### src/rtl/axi_simple_master_if.sv
// rtl/axi_simple_master_if.sv - AXI4 bus bundle with master and slave views
interface AXI_BUS #(
    parameter int unsigned AXI_ADDR_WIDTH = 64,
    parameter int unsigned AXI_DATA_WIDTH = 64,
    parameter int unsigned AXI_ID_WIDTH   = 10,
    parameter int unsigned AXI_USER_WIDTH = 10
);
    localparam int unsigned StrbWidth = AXI_DATA_WIDTH / 8;

    logic [AXI_ID_WIDTH-1:0]   aw_id;
    logic [AXI_ADDR_WIDTH-1:0] aw_addr;
    logic [7:0]                aw_len;
    logic [2:0]                aw_size;
    logic [1:0]                aw_burst;
    logic                      aw_lock;
    logic [3:0]                aw_cache;
    logic [2:0]                aw_prot;
    logic [3:0]                aw_qos;
    logic [3:0]                aw_region;
    logic [5:0]                aw_atop;
    logic [AXI_USER_WIDTH-1:0] aw_user;
    logic                      aw_valid;
    logic                      aw_ready;

    logic [AXI_DATA_WIDTH-1:0] w_data;
    logic [StrbWidth-1:0]      w_strb;
    logic                      w_last;
    logic [AXI_USER_WIDTH-1:0] w_user;
    logic                      w_valid;
    logic                      w_ready;

    logic [AXI_ID_WIDTH-1:0]   b_id;
    logic [1:0]                b_resp;
    logic [AXI_USER_WIDTH-1:0] b_user;
    logic                      b_valid;
    logic                      b_ready;

    logic [AXI_ID_WIDTH-1:0]   ar_id;
    logic [AXI_ADDR_WIDTH-1:0] ar_addr;
    logic [7:0]                ar_len;
    logic [2:0]                ar_size;
    logic [1:0]                ar_burst;
    logic                      ar_lock;
    logic [3:0]                ar_cache;
    logic [2:0]                ar_prot;
    logic [3:0]                ar_qos;
    logic [3:0]                ar_region;
    logic [AXI_USER_WIDTH-1:0] ar_user;
    logic                      ar_valid;
    logic                      ar_ready;

    logic [AXI_ID_WIDTH-1:0]   r_id;
    logic [AXI_DATA_WIDTH-1:0] r_data;
    logic [1:0]                r_resp;
    logic                      r_last;
    logic [AXI_USER_WIDTH-1:0] r_user;
    logic                      r_valid;
    logic                      r_ready;

    modport Master (
        output aw_id, aw_addr, aw_len, aw_size, aw_burst, aw_lock, aw_cache, aw_prot,
               aw_qos, aw_region, aw_atop, aw_user, aw_valid,
        input  aw_ready,
        output w_data, w_strb, w_last, w_user, w_valid,
        input  w_ready,
        input  b_id, b_resp, b_user, b_valid,
        output b_ready,
        output ar_id, ar_addr, ar_len, ar_size, ar_burst, ar_lock, ar_cache, ar_prot,
               ar_qos, ar_region, ar_user, ar_valid,
        input  ar_ready,
        input  r_id, r_data, r_resp, r_last, r_user, r_valid,
        output r_ready
    );

    modport Slave (
        input  aw_id, aw_addr, aw_len, aw_size, aw_burst, aw_lock, aw_cache, aw_prot,
               aw_qos, aw_region, aw_atop, aw_user, aw_valid,
        output aw_ready,
        input  w_data, w_strb, w_last, w_user, w_valid,
        output w_ready,
        output b_id, b_resp, b_user, b_valid,
        input  b_ready,
        input  ar_id, ar_addr, ar_len, ar_size, ar_burst, ar_lock, ar_cache, ar_prot,
               ar_qos, ar_region, ar_user, ar_valid,
        output ar_ready,
        output r_id, r_data, r_resp, r_last, r_user, r_valid,
        input  r_ready
    );
endinterface

### src/rtl/axi_simple_master.sv
// rtl/axi_simple_master.sv - single-outstanding one-beat AXI4 initiator behind a req/gnt port
// Optional misaligned-request rejection: AXI_SIMPLE_MASTER_ALIGN_CHECK_EN
module axi_simple_master #(
    parameter int unsigned        AddrWidth = 64,
    parameter int unsigned        DataWidth = 64,
    parameter int unsigned        IdWidth   = 10,
    parameter int unsigned        UserWidth = 10,
    parameter logic [IdWidth-1:0] AxiId     = '0
) (
    input  logic                   clk_i,
    input  logic                   rst_ni,
    input  logic                   req_i,
    input  logic                   we_i,
    input  logic [AddrWidth-1:0]   addr_i,
    input  logic [DataWidth-1:0]   wdata_i,
    input  logic [DataWidth/8-1:0] be_i,
    output logic                   gnt_o,
    output logic                   rvalid_o,
    output logic [DataWidth-1:0]   rdata_o,
    output logic                   err_o,
    AXI_BUS.Master                 axi
);
    localparam int unsigned StrbWidth = DataWidth / 8;
    localparam int unsigned OffWidth  = $clog2(StrbWidth);
    localparam logic [2:0]  AxSize    = 3'(OffWidth);

`ifdef AXI_SIMPLE_MASTER_ALIGN_CHECK_EN
    typedef enum logic [2:0] {IDLE, WRITE, WRESP, READ, RRESP, ERR} state_e;
    logic misaligned;
    assign misaligned = |addr_i[OffWidth-1:0];
`else
    typedef enum logic [2:0] {IDLE, WRITE, WRESP, READ, RRESP} state_e;
`endif

    state_e                 state_q, state_d;
    logic [AddrWidth-1:0]   addr_q, addr_d;
    logic [DataWidth-1:0]   wdata_q, wdata_d;
    logic [StrbWidth-1:0]   be_q, be_d;
    logic                   aw_done_q, aw_done_d;
    logic                   w_done_q, w_done_d;
    logic [DataWidth-1:0]   rdata_q, rdata_d;
    logic                   err_q, err_d;
    logic                   rvalid_q, rvalid_d;
    logic                   gnt, aw_valid, w_valid, b_ready, ar_valid, r_ready;

    always_ff @(posedge clk_i or negedge rst_ni) begin
        if (!rst_ni) begin
            state_q   <= IDLE;
            addr_q    <= '0;
            wdata_q   <= '0;
            be_q      <= '0;
            aw_done_q <= 1'b0;
            w_done_q  <= 1'b0;
            rdata_q   <= '0;
            err_q     <= 1'b0;
            rvalid_q  <= 1'b0;
        end else begin
            state_q   <= state_d;
            addr_q    <= addr_d;
            wdata_q   <= wdata_d;
            be_q      <= be_d;
            aw_done_q <= aw_done_d;
            w_done_q  <= w_done_d;
            rdata_q   <= rdata_d;
            err_q     <= err_d;
            rvalid_q  <= rvalid_d;
        end
    end

    always_comb begin
        state_d   = state_q;
        addr_d    = addr_q;
        wdata_d   = wdata_q;
        be_d      = be_q;
        aw_done_d = aw_done_q;
        w_done_d  = w_done_q;
        rdata_d   = rdata_q;
        err_d     = err_q;
        rvalid_d  = 1'b0;
        gnt       = 1'b0;
        aw_valid  = 1'b0;
        w_valid   = 1'b0;
        b_ready   = 1'b0;
        ar_valid  = 1'b0;
        r_ready   = 1'b0;
        unique case (state_q)
            IDLE: begin
                gnt = req_i;
                if (req_i) begin
                    addr_d    = addr_i;
                    wdata_d   = wdata_i;
                    be_d      = be_i;
                    aw_done_d = 1'b0;
                    w_done_d  = 1'b0;
                    state_d   = we_i ? WRITE : READ;
`ifdef AXI_SIMPLE_MASTER_ALIGN_CHECK_EN
                    // Rejected locally: response is raised straight away, bus stays quiet
                    if (misaligned) begin
                        state_d  = ERR;
                        rvalid_d = 1'b1;
                        err_d    = 1'b1;
                        rdata_d  = '0;
                    end
`endif
                end
            end
            WRITE: begin
                // AW and W complete independently; leave only when both have handshaken
                aw_valid  = !aw_done_q;
                w_valid   = !w_done_q;
                aw_done_d = aw_done_q | axi.aw_ready;
                w_done_d  = w_done_q | axi.w_ready;
                if (aw_done_d && w_done_d) begin
                    state_d = WRESP;
                end
            end
            WRESP: begin
                b_ready = 1'b1;
                if (axi.b_valid) begin
                    err_d    = axi.b_resp[1];
                    rdata_d  = '0;
                    rvalid_d = 1'b1;
                    state_d  = IDLE;
                end
            end
            READ: begin
                ar_valid = 1'b1;
                if (axi.ar_ready) begin
                    state_d = RRESP;
                end
            end
            RRESP: begin
                r_ready = 1'b1;
                if (axi.r_valid) begin
                    rdata_d  = axi.r_data;
                    err_d    = axi.r_resp[1];
                    rvalid_d = 1'b1;
                    state_d  = IDLE;
                end
            end
`ifdef AXI_SIMPLE_MASTER_ALIGN_CHECK_EN
            ERR: begin
                state_d = IDLE;
            end
`endif
            default: begin
                state_d = IDLE;
            end
        endcase
    end

    // Grant is combinational off req_i, so it has to be masked while reset is held
    assign gnt_o    = gnt & rst_ni;
    assign rvalid_o = rvalid_q;
    assign rdata_o  = rdata_q;
    assign err_o    = err_q;

    assign axi.aw_id     = AxiId;
    assign axi.aw_addr   = addr_q;
    assign axi.aw_len    = 8'd0;
    assign axi.aw_size   = AxSize;
    assign axi.aw_burst  = 2'b01;
    assign axi.aw_lock   = 1'b0;
    assign axi.aw_cache  = 4'd0;
    assign axi.aw_prot   = 3'd0;
    assign axi.aw_qos    = 4'd0;
    assign axi.aw_region = 4'd0;
    assign axi.aw_atop   = 6'd0;
    assign axi.aw_user   = '0;
    assign axi.aw_valid  = aw_valid;

    assign axi.w_data    = wdata_q;
    assign axi.w_strb    = be_q;
    assign axi.w_last    = 1'b1;
    assign axi.w_user    = '0;
    assign axi.w_valid   = w_valid;

    assign axi.b_ready   = b_ready;

    assign axi.ar_id     = AxiId;
    assign axi.ar_addr   = addr_q;
    assign axi.ar_len    = 8'd0;
    assign axi.ar_size   = AxSize;
    assign axi.ar_burst  = 2'b01;
    assign axi.ar_lock   = 1'b0;
    assign axi.ar_cache  = 4'd0;
    assign axi.ar_prot   = 3'd0;
    assign axi.ar_qos    = 4'd0;
    assign axi.ar_region = 4'd0;
    assign axi.ar_user   = '0;
    assign axi.ar_valid  = ar_valid;

    assign axi.r_ready   = r_ready;
endmodule

### src/flat_wrapper.sv
// flat-port wrapper written by rule: the top's interface ports become plain ports
module axi_simple_master_flat 
#(
    parameter int unsigned        AddrWidth = 64,
    parameter int unsigned        DataWidth = 64,
    parameter int unsigned        IdWidth   = 10,
    parameter int unsigned        UserWidth = 10,
    parameter logic [IdWidth-1:0] AxiId     = '0
)
  (clk_i, rst_ni, req_i, we_i, addr_i, wdata_i, be_i, gnt_o, rvalid_o, rdata_o, err_o, axi_aw_id, axi_aw_addr, axi_aw_len, axi_aw_size, axi_aw_burst, axi_aw_lock, axi_aw_cache, axi_aw_prot, axi_aw_qos, axi_aw_region, axi_aw_atop, axi_aw_user, axi_aw_valid, axi_aw_ready, axi_w_data, axi_w_strb, axi_w_last, axi_w_user, axi_w_valid, axi_w_ready, axi_b_id, axi_b_resp, axi_b_user, axi_b_valid, axi_b_ready, axi_ar_id, axi_ar_addr, axi_ar_len, axi_ar_size, axi_ar_burst, axi_ar_lock, axi_ar_cache, axi_ar_prot, axi_ar_qos, axi_ar_region, axi_ar_user, axi_ar_valid, axi_ar_ready, axi_r_id, axi_r_data, axi_r_resp, axi_r_last, axi_r_user, axi_r_valid, axi_r_ready);
  AXI_BUS #(.AXI_ADDR_WIDTH(64), .AXI_DATA_WIDTH(64), .AXI_ID_WIDTH(10), .AXI_USER_WIDTH(10)) axi_i ();
  input  logic clk_i;
  input  logic rst_ni;
  input  logic req_i;
  input  logic we_i;
  input  logic [AddrWidth-1:0] addr_i;
  input  logic [DataWidth-1:0] wdata_i;
  input  logic [DataWidth/8-1:0] be_i;
  output logic gnt_o;
  output logic rvalid_o;
  output logic [DataWidth-1:0] rdata_o;
  output logic err_o;
  output wire logic [$bits(axi_i.aw_id)-1:0] axi_aw_id;
  output wire logic [$bits(axi_i.aw_addr)-1:0] axi_aw_addr;
  output wire logic [$bits(axi_i.aw_len)-1:0] axi_aw_len;
  output wire logic [$bits(axi_i.aw_size)-1:0] axi_aw_size;
  output wire logic [$bits(axi_i.aw_burst)-1:0] axi_aw_burst;
  output wire logic [$bits(axi_i.aw_lock)-1:0] axi_aw_lock;
  output wire logic [$bits(axi_i.aw_cache)-1:0] axi_aw_cache;
  output wire logic [$bits(axi_i.aw_prot)-1:0] axi_aw_prot;
  output wire logic [$bits(axi_i.aw_qos)-1:0] axi_aw_qos;
  output wire logic [$bits(axi_i.aw_region)-1:0] axi_aw_region;
  output wire logic [$bits(axi_i.aw_atop)-1:0] axi_aw_atop;
  output wire logic [$bits(axi_i.aw_user)-1:0] axi_aw_user;
  output wire logic [$bits(axi_i.aw_valid)-1:0] axi_aw_valid;
  input wire logic [$bits(axi_i.aw_ready)-1:0] axi_aw_ready;
  output wire logic [$bits(axi_i.w_data)-1:0] axi_w_data;
  output wire logic [$bits(axi_i.w_strb)-1:0] axi_w_strb;
  output wire logic [$bits(axi_i.w_last)-1:0] axi_w_last;
  output wire logic [$bits(axi_i.w_user)-1:0] axi_w_user;
  output wire logic [$bits(axi_i.w_valid)-1:0] axi_w_valid;
  input wire logic [$bits(axi_i.w_ready)-1:0] axi_w_ready;
  input wire logic [$bits(axi_i.b_id)-1:0] axi_b_id;
  input wire logic [$bits(axi_i.b_resp)-1:0] axi_b_resp;
  input wire logic [$bits(axi_i.b_user)-1:0] axi_b_user;
  input wire logic [$bits(axi_i.b_valid)-1:0] axi_b_valid;
  output wire logic [$bits(axi_i.b_ready)-1:0] axi_b_ready;
  output wire logic [$bits(axi_i.ar_id)-1:0] axi_ar_id;
  output wire logic [$bits(axi_i.ar_addr)-1:0] axi_ar_addr;
  output wire logic [$bits(axi_i.ar_len)-1:0] axi_ar_len;
  output wire logic [$bits(axi_i.ar_size)-1:0] axi_ar_size;
  output wire logic [$bits(axi_i.ar_burst)-1:0] axi_ar_burst;
  output wire logic [$bits(axi_i.ar_lock)-1:0] axi_ar_lock;
  output wire logic [$bits(axi_i.ar_cache)-1:0] axi_ar_cache;
  output wire logic [$bits(axi_i.ar_prot)-1:0] axi_ar_prot;
  output wire logic [$bits(axi_i.ar_qos)-1:0] axi_ar_qos;
  output wire logic [$bits(axi_i.ar_region)-1:0] axi_ar_region;
  output wire logic [$bits(axi_i.ar_user)-1:0] axi_ar_user;
  output wire logic [$bits(axi_i.ar_valid)-1:0] axi_ar_valid;
  input wire logic [$bits(axi_i.ar_ready)-1:0] axi_ar_ready;
  input wire logic [$bits(axi_i.r_id)-1:0] axi_r_id;
  input wire logic [$bits(axi_i.r_data)-1:0] axi_r_data;
  input wire logic [$bits(axi_i.r_resp)-1:0] axi_r_resp;
  input wire logic [$bits(axi_i.r_last)-1:0] axi_r_last;
  input wire logic [$bits(axi_i.r_user)-1:0] axi_r_user;
  input wire logic [$bits(axi_i.r_valid)-1:0] axi_r_valid;
  output wire logic [$bits(axi_i.r_ready)-1:0] axi_r_ready;
  assign axi_aw_id = axi_i.aw_id;
  assign axi_aw_addr = axi_i.aw_addr;
  assign axi_aw_len = axi_i.aw_len;
  assign axi_aw_size = axi_i.aw_size;
  assign axi_aw_burst = axi_i.aw_burst;
  assign axi_aw_lock = axi_i.aw_lock;
  assign axi_aw_cache = axi_i.aw_cache;
  assign axi_aw_prot = axi_i.aw_prot;
  assign axi_aw_qos = axi_i.aw_qos;
  assign axi_aw_region = axi_i.aw_region;
  assign axi_aw_atop = axi_i.aw_atop;
  assign axi_aw_user = axi_i.aw_user;
  assign axi_aw_valid = axi_i.aw_valid;
  assign axi_i.aw_ready = axi_aw_ready;
  assign axi_w_data = axi_i.w_data;
  assign axi_w_strb = axi_i.w_strb;
  assign axi_w_last = axi_i.w_last;
  assign axi_w_user = axi_i.w_user;
  assign axi_w_valid = axi_i.w_valid;
  assign axi_i.w_ready = axi_w_ready;
  assign axi_i.b_id = axi_b_id;
  assign axi_i.b_resp = axi_b_resp;
  assign axi_i.b_user = axi_b_user;
  assign axi_i.b_valid = axi_b_valid;
  assign axi_b_ready = axi_i.b_ready;
  assign axi_ar_id = axi_i.ar_id;
  assign axi_ar_addr = axi_i.ar_addr;
  assign axi_ar_len = axi_i.ar_len;
  assign axi_ar_size = axi_i.ar_size;
  assign axi_ar_burst = axi_i.ar_burst;
  assign axi_ar_lock = axi_i.ar_lock;
  assign axi_ar_cache = axi_i.ar_cache;
  assign axi_ar_prot = axi_i.ar_prot;
  assign axi_ar_qos = axi_i.ar_qos;
  assign axi_ar_region = axi_i.ar_region;
  assign axi_ar_user = axi_i.ar_user;
  assign axi_ar_valid = axi_i.ar_valid;
  assign axi_i.ar_ready = axi_ar_ready;
  assign axi_i.r_id = axi_r_id;
  assign axi_i.r_data = axi_r_data;
  assign axi_i.r_resp = axi_r_resp;
  assign axi_i.r_last = axi_r_last;
  assign axi_i.r_user = axi_r_user;
  assign axi_i.r_valid = axi_r_valid;
  assign axi_r_ready = axi_i.r_ready;
  axi_simple_master #(.AddrWidth(AddrWidth), .DataWidth(DataWidth), .IdWidth(IdWidth), .UserWidth(UserWidth), .AxiId(AxiId)) u_core (.clk_i(clk_i), .rst_ni(rst_ni), .req_i(req_i), .we_i(we_i), .addr_i(addr_i), .wdata_i(wdata_i), .be_i(be_i), .gnt_o(gnt_o), .rvalid_o(rvalid_o), .rdata_o(rdata_o), .err_o(err_o), .axi(axi_i));
endmodule
### config.mk
export PLATFORM = ihp-sg13g2
export DESIGN_NAME = axi_simple_master_flat
export DESIGN_NICKNAME = d
export VERILOG_FILES = /design/src/rtl/axi_simple_master_if.sv /design/src/rtl/axi_simple_master.sv /design/src/flat_wrapper.sv
export SDC_FILE = /design/constraint.sdc
export NUM_CORES = 1
export LEC_CHECK = 0
export BUFFER_PORTS_ARGS = -buffer_cell sg13g2_buf_2
export CORE_MARGIN = 18
export CORE_UTILIZATION = 25
export DETAILED_ROUTE_END_ITERATION = 10
export PLACE_DENSITY = 0.5
export SLEW_MARGIN = 0
export SYNTH_ARGS = -nofsm -noshare
export SYNTH_HDL_FRONTEND = slang
export SYNTH_SLANG_ARGS = --single-unit
export TNS_END_PERCENT = 50
### constraint.sdc
create_clock -name clk_i -period 1.7 [get_ports clk_i]
set_input_delay 0.085 -clock clk_i [delete_from_list [all_inputs] [get_ports clk_i]]
set_output_delay 0.085 -clock clk_i [all_outputs]
set_load 0.02 [all_outputs]
==> results of run 1 <==
==> worst min-delay path, stage by stage <==
cell,delay (ns)
buf_2,0.05
mux2_1,0.09
mux2_1,0.08
==> what timing repair did <==
item                       4_1_cts  5_1_grt
hold endpoints to repair       203        0
hold buffers                   203        0
gates resized for setup          0        1
setup endpoints to repair        0        1
==> worst min path at each step <==
stage / endpoint / cells after the start / start / slack [ns]
6_report: u_core.err_o$_DFFE_PN0P_ / 3 / axi_b_resp[1] / 0.07
5_1_grt: u_core.err_o$_DFFE_PN0P_ / 3 / axi_b_resp[1] / 0.05
4_1_cts: u_core.aw_done_q$_DFFE_PN0P_ / 4 / req_i / 0.04
3_5_place_dp: u_core.rdata_o[17]$_DFFE_PN0P_ / 3 / axi_r_data[17] / 0.26
3_3_place_gp: u_core.rdata_o[48]$_DFFE_PN0P_ / 3 / axi_r_data[48] / 0.26
2_1_floorplan: u_core.aw_done_q$_DFFE_PN0P_ / 0 / rst_ni / 0.18
==> flip-flops by register name, indices dropped and copies added (netlist names) <==
signal / flops
u_core.axi.w_data: 64
u_core.aw_done_q: 1
u_core.w_done_q: 1
u_core.rdata_o: 64
u_core.state_q: 3
u_core.rvalid_o: 1
u_core.err_o: 1
u_core.axi.ar_addr: 64
u_core.axi.w_strb: 8
==> cell type report <==
type / instances / area (um2)
multi-input combinational: 240 / 3550
clock inverter: 1 / 5.44
fill: 3755 / 38200
timing repair buffer: 772 / 8380
clock buffer: 33 / 1390
tie: 115 / 835
inverter: 68 / 370
sequential: 207 / 10100
==> per-stage QoR <==
step                worst slack [ns]  hold slack (ns)  instance area, um2  utilization
floorplan                      0.729            0.182               16800            -
global placement               0.355            0.261               20000        0.318
detailed placement             0.354            0.264               20000        0.318
CTS                           0.0836           0.0387               24700        0.392
global route                  0.0575           0.0479               24700        0.393
finish                         0.202           0.0661               24700        0.393
==> cells in the mapped netlist <==
cell,number,area (um2)
tielo,1,7.26
nand3b_1,3,38.1
buf_2,8,72.6
a21o_1,1,12.7
dfrbpq_1,207,10100
a21oi_1,7,63.5
or2_1,1,9.07
and2_1,1,9.07
mux2_1,139,2520
buf_4,8,116
or3_1,1,12.7
inv_1,68,370
buf_1,181,1310
nand2_1,2,14.5
nand3_1,1,9.07
nand2b_1,4,36.3
nor2_1,9,65.3
a22oi_1,64,694
o21ai_1,3,27.2
buf_8,15,354
tiehi,1,7.26
nor2_2,1,10.9
nor3_1,3,27.2
==> routing by layer <==
metal | global-route usage | wire length [um]
Metal5 | 0 | 12
Metal4 | 0.00139 | 313
Metal3 | 0.117 | 21700
Metal2 | 0.169 | 25300
==> kinds of logic after synthesis <==
kind of cell,share of synthesized area
buf+inv,0.140
mux,0.158
compound gates,0.0501
other cells,0.000911
flops,0.636
simple gates,0.0146
==> where the power goes <==
part	switching (mW)	internal, mW	total, mW
registers	0.956	9.66	10.6
logic	3.90	3.40	7.30
clock network	1.41	2.59	4.01
==> results_dict.tcl, run 1 <==
set metrics [dict create \
    status "finished, final reports clean" \
    crit_path_end_kind "primary output" \
    fp.dieH_um 288 \
    yosysSeqAreaShare 0.636 \
    cts_max_level 2 \
    wl_per_cell_um 33.0 \
    leakagePower_nw 2620 \
    maxCapViolations 0 \
    clock-sinks 207 \
    worstPathArrival_ns 1.41 \
    reg2reg_to "u_core.rdata_o[63]$_DFFE_PN0P_" \
    io-pin-count 641 \
    vias_per_cell 4.93 \
    dp_cells 1199 \
    nets 1689 \
    netlist_area_mm2 0.0159 \
    grt_pass1_wl_mm 66.7 \
    synth_cells 729 \
    ys_warn_count 1 \
    ir_drop_mv 12.3 \
    cp_data_required_time_ns 1.62 \
    power_mw 21.9 \
    fin_cells 1436 \
    dp_hpwl_mm 37.3 \
    ys_ff_latch 207 \
    worst-path-buf-inv 4 \
    cp-startpoint "u_core.state_q[1]$_DFFE_PN0P_" \
    numCtsBuffers 31 \
    rsz0062_at_grt "false" \
    antenna_found_initial 0 \
    clk_latency_ns 0.30 \
    crit_path_start_kind "flop" \
    drv_fanout 0 \
    relSlewSlack 0.904 \
    fin_tns_setup_ns 0 \
    overflow 0 \
    clock_skew_ns 0.00568 \
    tapCellCount 0 \
    setup_viol_count_final 0 \
    drive_gt1_frac 0.373 \
    hold_viol 0 \
    port_buffers 482 \
    tightestPinTransition_ns 0.240 \
    path_clk_slew_ns 0.03 \
    ant_nets 0 \
    drc 0 \
    grt_pass1_vias 7989 \
    powerDensity_mw_per_mm2 889 \
    row_count 66 \
    worstSetupEndpoint "gnt_o" \
    min_path_type "input pin to flop" \
    vias 7085 \
    crit_top_cell "buf_2" \
    cts_setup_buffers 0 \
    layout_common_cells "buf_2 (497), dfrbpq_1 (207), dlygate4sd3_1 (203)" \
    first_iter_violations 217 \
    coreArea_mm2 0.0629 \
    crit_path_cell_trace "nor2_2, nand3_1, buf_4, buf_2, buf_2, nor2_1, buf_2" \
    synth.avg_cell_area_um2 21.9 \
    cts_tree "done" \
    critPathTopFamily "buffers and inverters" \
    die-area_mm2 0.0832 \
    cp.depth 7 \
    first_pass_iters 4 \
    cts_root_buffer "buf_8" \
    layout_commonest_cell "buf_2" \
    post-route-min-period_ns 1.50 \
    syn_to_final_growth_pct 54.9 \
    initial_utilization 0.253 \
    criticalPathCategory "flop to primary output" \
    crit_fanout 8 \
    clock_path_buffers 3 \
    slowest_delay_ns 0.23 \
    cp_slowest_cell "dfrbpq_1" \
    track_usage 0.0705 \
    drv_slew 0 \
    r2r-start "u_core.state_q[0]$_DFFE_PN0P_" \
    ff2ff_path_depth 6 \
    gp_congestion 0.614 \
    grt_max_degree 9 \
    n_antenna_cell 0 \
    r2r_slack_ns 0.35 \
    drt_wl_total_mm 47.3 \
    fmax_mhz 668 \
    finalCritPeriodShare 0.881 \
    fp.dieW_um 288 \
    synthDistinctLibCells 23 \
]
Note: power is estimated with default switching activity, not from simulation.
==> inputs of run 2 (changes only) <==
Settings changed: CELL_PAD_IN_SITES_DETAIL_PLACEMENT set to 1, CELL_PAD_IN_SITES_GLOBAL_PLACEMENT set to 1, PLACE_DENSITY 0.5 to 0.63.
==> run 2 against run 1 <==
Against the previous run: via count rose by 2.7%; global-route usage up 0.67 points; sequential share of layout area stayed put; routed wire length is 8.7% higher; clock-buffer cell count unchanged; maximum frequency up 7.9%; core utilization unchanged; power is 0.72% higher; die area unchanged; clock power about the same; largest cell class unchanged; clock skew is 0.0047 ns higher.
==> results_dict.tcl, run 2 (synthesized netlist as in run 1, its figures left out) <==
set metrics [dict create \
    gp_congestion 0.618 \
    powerDensity_mw_per_mm2 895 \
    antenna_found_initial 0 \
    fin_cells 1439 \
    tightestPinTransition_ns 0.286 \
    status "finished, final reports clean" \
    fp.dieW_um 288 \
    wl_per_cell_um 35.8 \
    metal4_length_um 723 \
    clock_skew_ns 0.0104 \
    fp.dieH_um 288 \
    drive_gt1_frac 0.369 \
    clk_latency_ns 0.30 \
    leakagePower_nw 2480 \
    design_area_mm2 0.0247 \
    metal2_length_mm 28.8 \
    clock_path_buffers 3 \
    ant_nets 0 \
    fin_util 0.393 \
    grt_pass1_wl_mm 72.9 \
    cts_tree "done" \
    initial_utilization 0.253 \
    post-route-min-period_ns 1.39 \
    crit_fanout 8 \
    drt_wl_total_mm 51.5 \
    crit_path_end_kind "flop" \
    layout_commonest_cell "buf_2" \
    holdWs_ns 0.0633 \
    worstPathArrival_ns 1.57 \
    coreArea_mm2 0.0629 \
    grt_max_degree 9 \
    crit_path_start_kind "flop" \
    min_path_type "input pin to asynchronous set/reset pin" \
    numCtsBuffers 31 \
    placed_area_mm2 0.0200 \
    n_antenna_cell 0 \
    fin_tns_setup_ns 0 \
    rsz0062_at_grt "false" \
    setup_viol_count_final 0 \
    tapCellCount 0 \
    syn_to_final_growth_pct 54.9 \
    dp_cells 1202 \
    cts_root_buffer "buf_8" \
    overflow 0 \
    fin_ws_ns 0.311 \
    path_clk_slew_ns 0.03 \
    layout_common_cells "buf_2 (494), dfrbpq_1 (207), dlygate4sd3_1 (203)" \
    fmax_mhz 720 \
    vias_per_cell 5.06 \
    maxCapViolations 0 \
    finalCritPeriodShare 0.817 \
    relSlewSlack 0.886 \
    nets 1692 \
    pre_cts_ws_ns 0.319 \
    post_cts_resized 0 \
    ir_drop_mv 14.6 \
    grt_pass1_vias 8327 \
    vias 7276 \
    criticalPathCategory "flop to flop" \
    clock-sinks 207 \
    drv_slew 0 \
    track_usage 0.0771 \
    row_count 66 \
    drc 0 \
    first_iter_violations 273 \
    first_pass_iters 4 \
    port_buffers 482 \
    hold_viol 0 \
    cts_max_level 2 \
    dp_hpwl_mm 38.3 \
    cts_setup_buffers 0 \
    metal3_length_mm 22.0 \
    ff2ff_path_depth 6 \
    cp_data_required_time_ns 1.88 \
    power_mw 22.1 \
    io-pin-count 641 \
    die-area_mm2 0.0832 \
    drv_fanout 0 \
]
run 2: changes by cell type in the layout (fill, tap and decap cells not counted), sizes merged:
| cell | change |
|---|---|
| buf | +3 |
run 2: final timing paths:
path                                                   start                            endpoint  slack [ns]
hold reg to reg            u_core.axi.w_data[49]$_DFFE_PN0P_   u_core.axi.w_data[49]$_DFFE_PN0P_        0.32
min in group clk_i                                     req_i        u_core.aw_done_q$_DFFE_PN0P_        0.09
max in group asynchronous                             rst_ni    u_core.axi.w_data[2]$_DFFE_PN0P_        0.98
setup / recovery               u_core.state_q[1]$_DFFE_PN0P_  u_core.axi.ar_addr[19]$_DFFE_PN0P_        0.31
setup reg to reg               u_core.state_q[1]$_DFFE_PN0P_  u_core.axi.ar_addr[19]$_DFFE_PN0P_        0.31
hold / removal                                        rst_ni  u_core.axi.ar_addr[51]$_DFFE_PN0P_        0.06
run 2: area by class of cell:
class | instances | area, um2
tie cells | 115 | 835
fillers | 4214 | 38200
clock inverters | 1 | 5.44
clock buffers | 33 | 1390
multi-input cells | 240 | 3550
inverters | 68 | 370
flip-flops and latches | 207 | 10100
repair buffers | 775 | 8380
run 2: critical path: stages, from the launching register on:
cell,delay [ns]
dfrbpq_1,0.26
nor2_2,0.11
nand3_1,0.08
buf_1,0.19
buf_2,0.20
buf_1,0.23
mux2_1,0.21
run 2: per-layer routing:
metal / part of all wire / track usage
Metal2: 0.56 / 0.193
Metal3: 0.43 / 0.121
Metal4: 0.014 / 0.00257
Metal5: 0 / 0
run 2: report_power, final:
group / switching [mW] / internal, mW / total [mW]
Combinational: 4.01 / 3.42 / 7.43
Clock: 1.41 / 2.59 / 4.01
Sequential: 0.990 / 9.66 / 10.7
Total: 6.41 / 15.7 / 22.1
run 2: what timing repair did:
item | in CTS | in global routing
hold buffers | 203 | 0
endpoints found under the hold margin | 203 | 0
setup endpoints to repair | 0 | 0
==> inputs of run 3 (changes only) <==
Settings changed: PLACE_DENSITY 0.63 to 0.65.
Clock period 1.7 ns to 1.13 ns, I/O delays scaled along.
==> run 3 against run 2 <==
Against the previous run: design area grew 3.5%; global-route usage grew 0.41 points; critical endpoint is now u_core.axi.ar_addr[42]$_DFFE_PN0P_; sequential share of layout area shrank 1.4 points; cell count grew 1.8%; clock power grew 51%; sequential power grew 50%; critical path depth grew 1; die area is the same.
==> results_dict.tcl, run 3 (synthesized netlist as in run 1, its figures left out) <==
set metrics [dict create \
    gp_congestion 0.631 \
    drc 0 \
    wl_per_cell_um 37.1 \
    syn_to_final_growth_pct 60.3 \
    switchingPower_mw 9.98 \
    clock_skew_ns 0.00939 \
    dp_hpwl_mm 39.4 \
    ff2ff_path_depth 7 \
    crit_fanout 7 \
    worst-path-buf-inv 4 \
    powerDensity_mw_per_mm2 1340 \
    design_area_mm2 0.0255 \
    layout_commonest_cell "buf_2" \
    clock_path_buffers 3 \
    tapCellCount 0 \
    antenna_found_initial 0 \
    r2r_slack_ns 0.02 \
    status "finished, final reports clean" \
    crit_path_end_kind "flop" \
    fmax_mhz 902 \
    critPathTopFamily "buffers and inverters" \
    grt_pass1_vias 8486 \
    setup_viol_count_final 0 \
    vias 7494 \
    clkPwrFrac 0.176 \
    path_clk_slew_ns 0.03 \
    p_int_mw 24.4 \
    cts_tree "done" \
    switching_share 0.291 \
    reg2reg_to "u_core.axi.ar_addr[42]$_DFFE_PN0P_" \
    grt_max_degree 9 \
    io-pin-count 641 \
    vias_per_cell 5.12 \
    cts_root_buffer "buf_8" \
    fp.dieW_um 288 \
    port_buffers 482 \
    maxCapViolations 0 \
    clock-sinks 207 \
    criticalPathCategory "flop to flop" \
    ant_nets 0 \
    first_iter_violations 369 \
    coreArea_mm2 0.0629 \
    post-route-min-period_ns 1.11 \
    rsz0062_at_grt "true" \
    overflow 0 \
    ir_drop_mv 14.6 \
    clk_latency_ns 0.30 \
    leakagePower_nw 2450 \
    slowest_delay_ns 0.20 \
    die-area_mm2 0.0832 \
    r2r-start "u_core.state_q[1]$_DFFE_PN0P_" \
    worstPathArrival_ns 1.29 \
    layout_common_cells "buf_2 (504), dfrbpq_1 (205), dlygate4sd3_1 (203)" \
    whs_endpoint "u_core.aw_done_q$_DFFE_PN0P_" \
    crit_path_start_kind "flop" \
    drv_slew 0 \
    drv_fanout 0 \
    first_pass_iters 4 \
    drive_gt1_frac 0.399 \
    tightestPinTransition_ns 0.249 \
    placed_area_mm2 0.0204 \
    nets 1718 \
    crit_path_cell_trace "nor2_2, nand3_1, buf_2, buf_16, buf_4, buf_8, mux2_1" \
    n_antenna_cell 0 \
    min_path_cells 4 \
    hold_viol 0 \
    track_usage 0.0813 \
    p_seq_frac 0.468 \
    fin_tns_setup_ns 0 \
    pwr-share-comb 0.356 \
    cts_max_level 2 \
    cp_data_required_time_ns 1.31 \
    cp_slowest_cell "dfrbpq_2" \
    grt_pass1_wl_mm 76.0 \
    drt_wl_total_mm 54.4 \
    finalCritPeriodShare 0.981 \
    hold_start "req_i" \
    numCtsBuffers 31 \
    initial_utilization 0.253 \
    fp.dieH_um 288 \
    relSlewSlack 0.901 \
    min_path_type "input pin to flop" \
    row_count 66 \
]
-- run 3: cell types whose count changed in the layout (fill, tap and decap cells not counted), sizes merged --
cell  delta
buf     +26
-- run 3: worst max-delay path by stage --
| stage | startpoint | cells past startpoint | slack (ns) | to |
|---|---|---|---|---|
| global route | u_core.state_q[1]$_DFFE_PN0P_ | 7 | -0.05 | u_core.axi.ar_addr[12]$_DFFE_PN0P_ |
| global placement | u_core.state_q[2]$_DFFE_PN0P_ | 5 | 0.03 | u_core.axi.ar_addr[18]$_DFFE_PN0P_ |
| CTS | u_core.state_q[1]$_DFFE_PN0P_ | 5 | -0.03 | gnt_o |
| floorplan | u_core.state_q[1]$_DFFE_PN0P_ | 7 | 0.16 | u_core.axi.ar_addr[15]$_DFFE_PN0P_ |
| finish | u_core.state_q[1]$_DFFE_PN0P_ | 7 | 0.02 | u_core.axi.ar_addr[42]$_DFFE_PN0P_ |
| detailed placement | u_core.state_q[2]$_DFFE_PN0P_ | 6 | -0.03 | u_core.axi.w_data[24]$_DFFE_PN0P_ |
-- run 3: metal layers --
layer,track usage,part of all wire,vias up,routed length [um]
Metal2,0.208,0.57,3644,30800
Metal5,0,0,-,0
Metal1,-,-,3786,-
Metal3,0.125,0.42,64,23000
Metal4,0.00154,0.012,0,630
-- run 3: worst register-to-register path: stages, from the launching register on --
cell	delay (ns)
dfrbpq_2	0.20
nor2_2	0.07
nand3_1	0.15
buf_2	0.14
buf_16	0.09
buf_4	0.10
buf_8	0.09
mux2_1	0.14
-- run 3: final cells by class --
type	count	area, um2
multi-input cells	240	3570
clock inverters	1	5.44
tie cells	115	835
inverters	68	370
flip-flops and latches	207	10100
clock buffers	33	1390
fillers	4147	37300
repair buffers	801	9240
-- run 3: power by group through the flow --
stage	sequential, mW	combinational, mW	clock (mW)
after detailed placement	16.1	11.0	0
after floorplan	17.4	5.02	0
after CTS	16.0	11.5	6.12
after global routing	16.4	12.9	6.38
after global placement	16.0	10.9	0
final	16.1	12.2	6.05
-- run 3: what timing repair did --
item	4_1_cts	5_1_grt
gates cloned	0	0
endpoints found under the hold margin	203	0
setup buffers	1	11
pin swaps	1	3
resized for setup	2	48
endpoints found under the setup margin	38	182
hold buffers	203	0
-- run 3: stage by stage --
step	total power, mW	std cells	hold slack [ns]	utilization	worst slack, ns
after floorplan	22.4	842	0.154	-	0.159
after global placement	26.9	1215	0.235	0.324	0.0287
after detailed placement	27.1	1216	0.238	0.324	-0.0295
after CTS	33.6	1454	0.00535	0.399	-0.0322
after global routing	35.7	1465	0.0121	0.406	-0.0513
final	34.3	1465	0.0380	0.406	0.0218
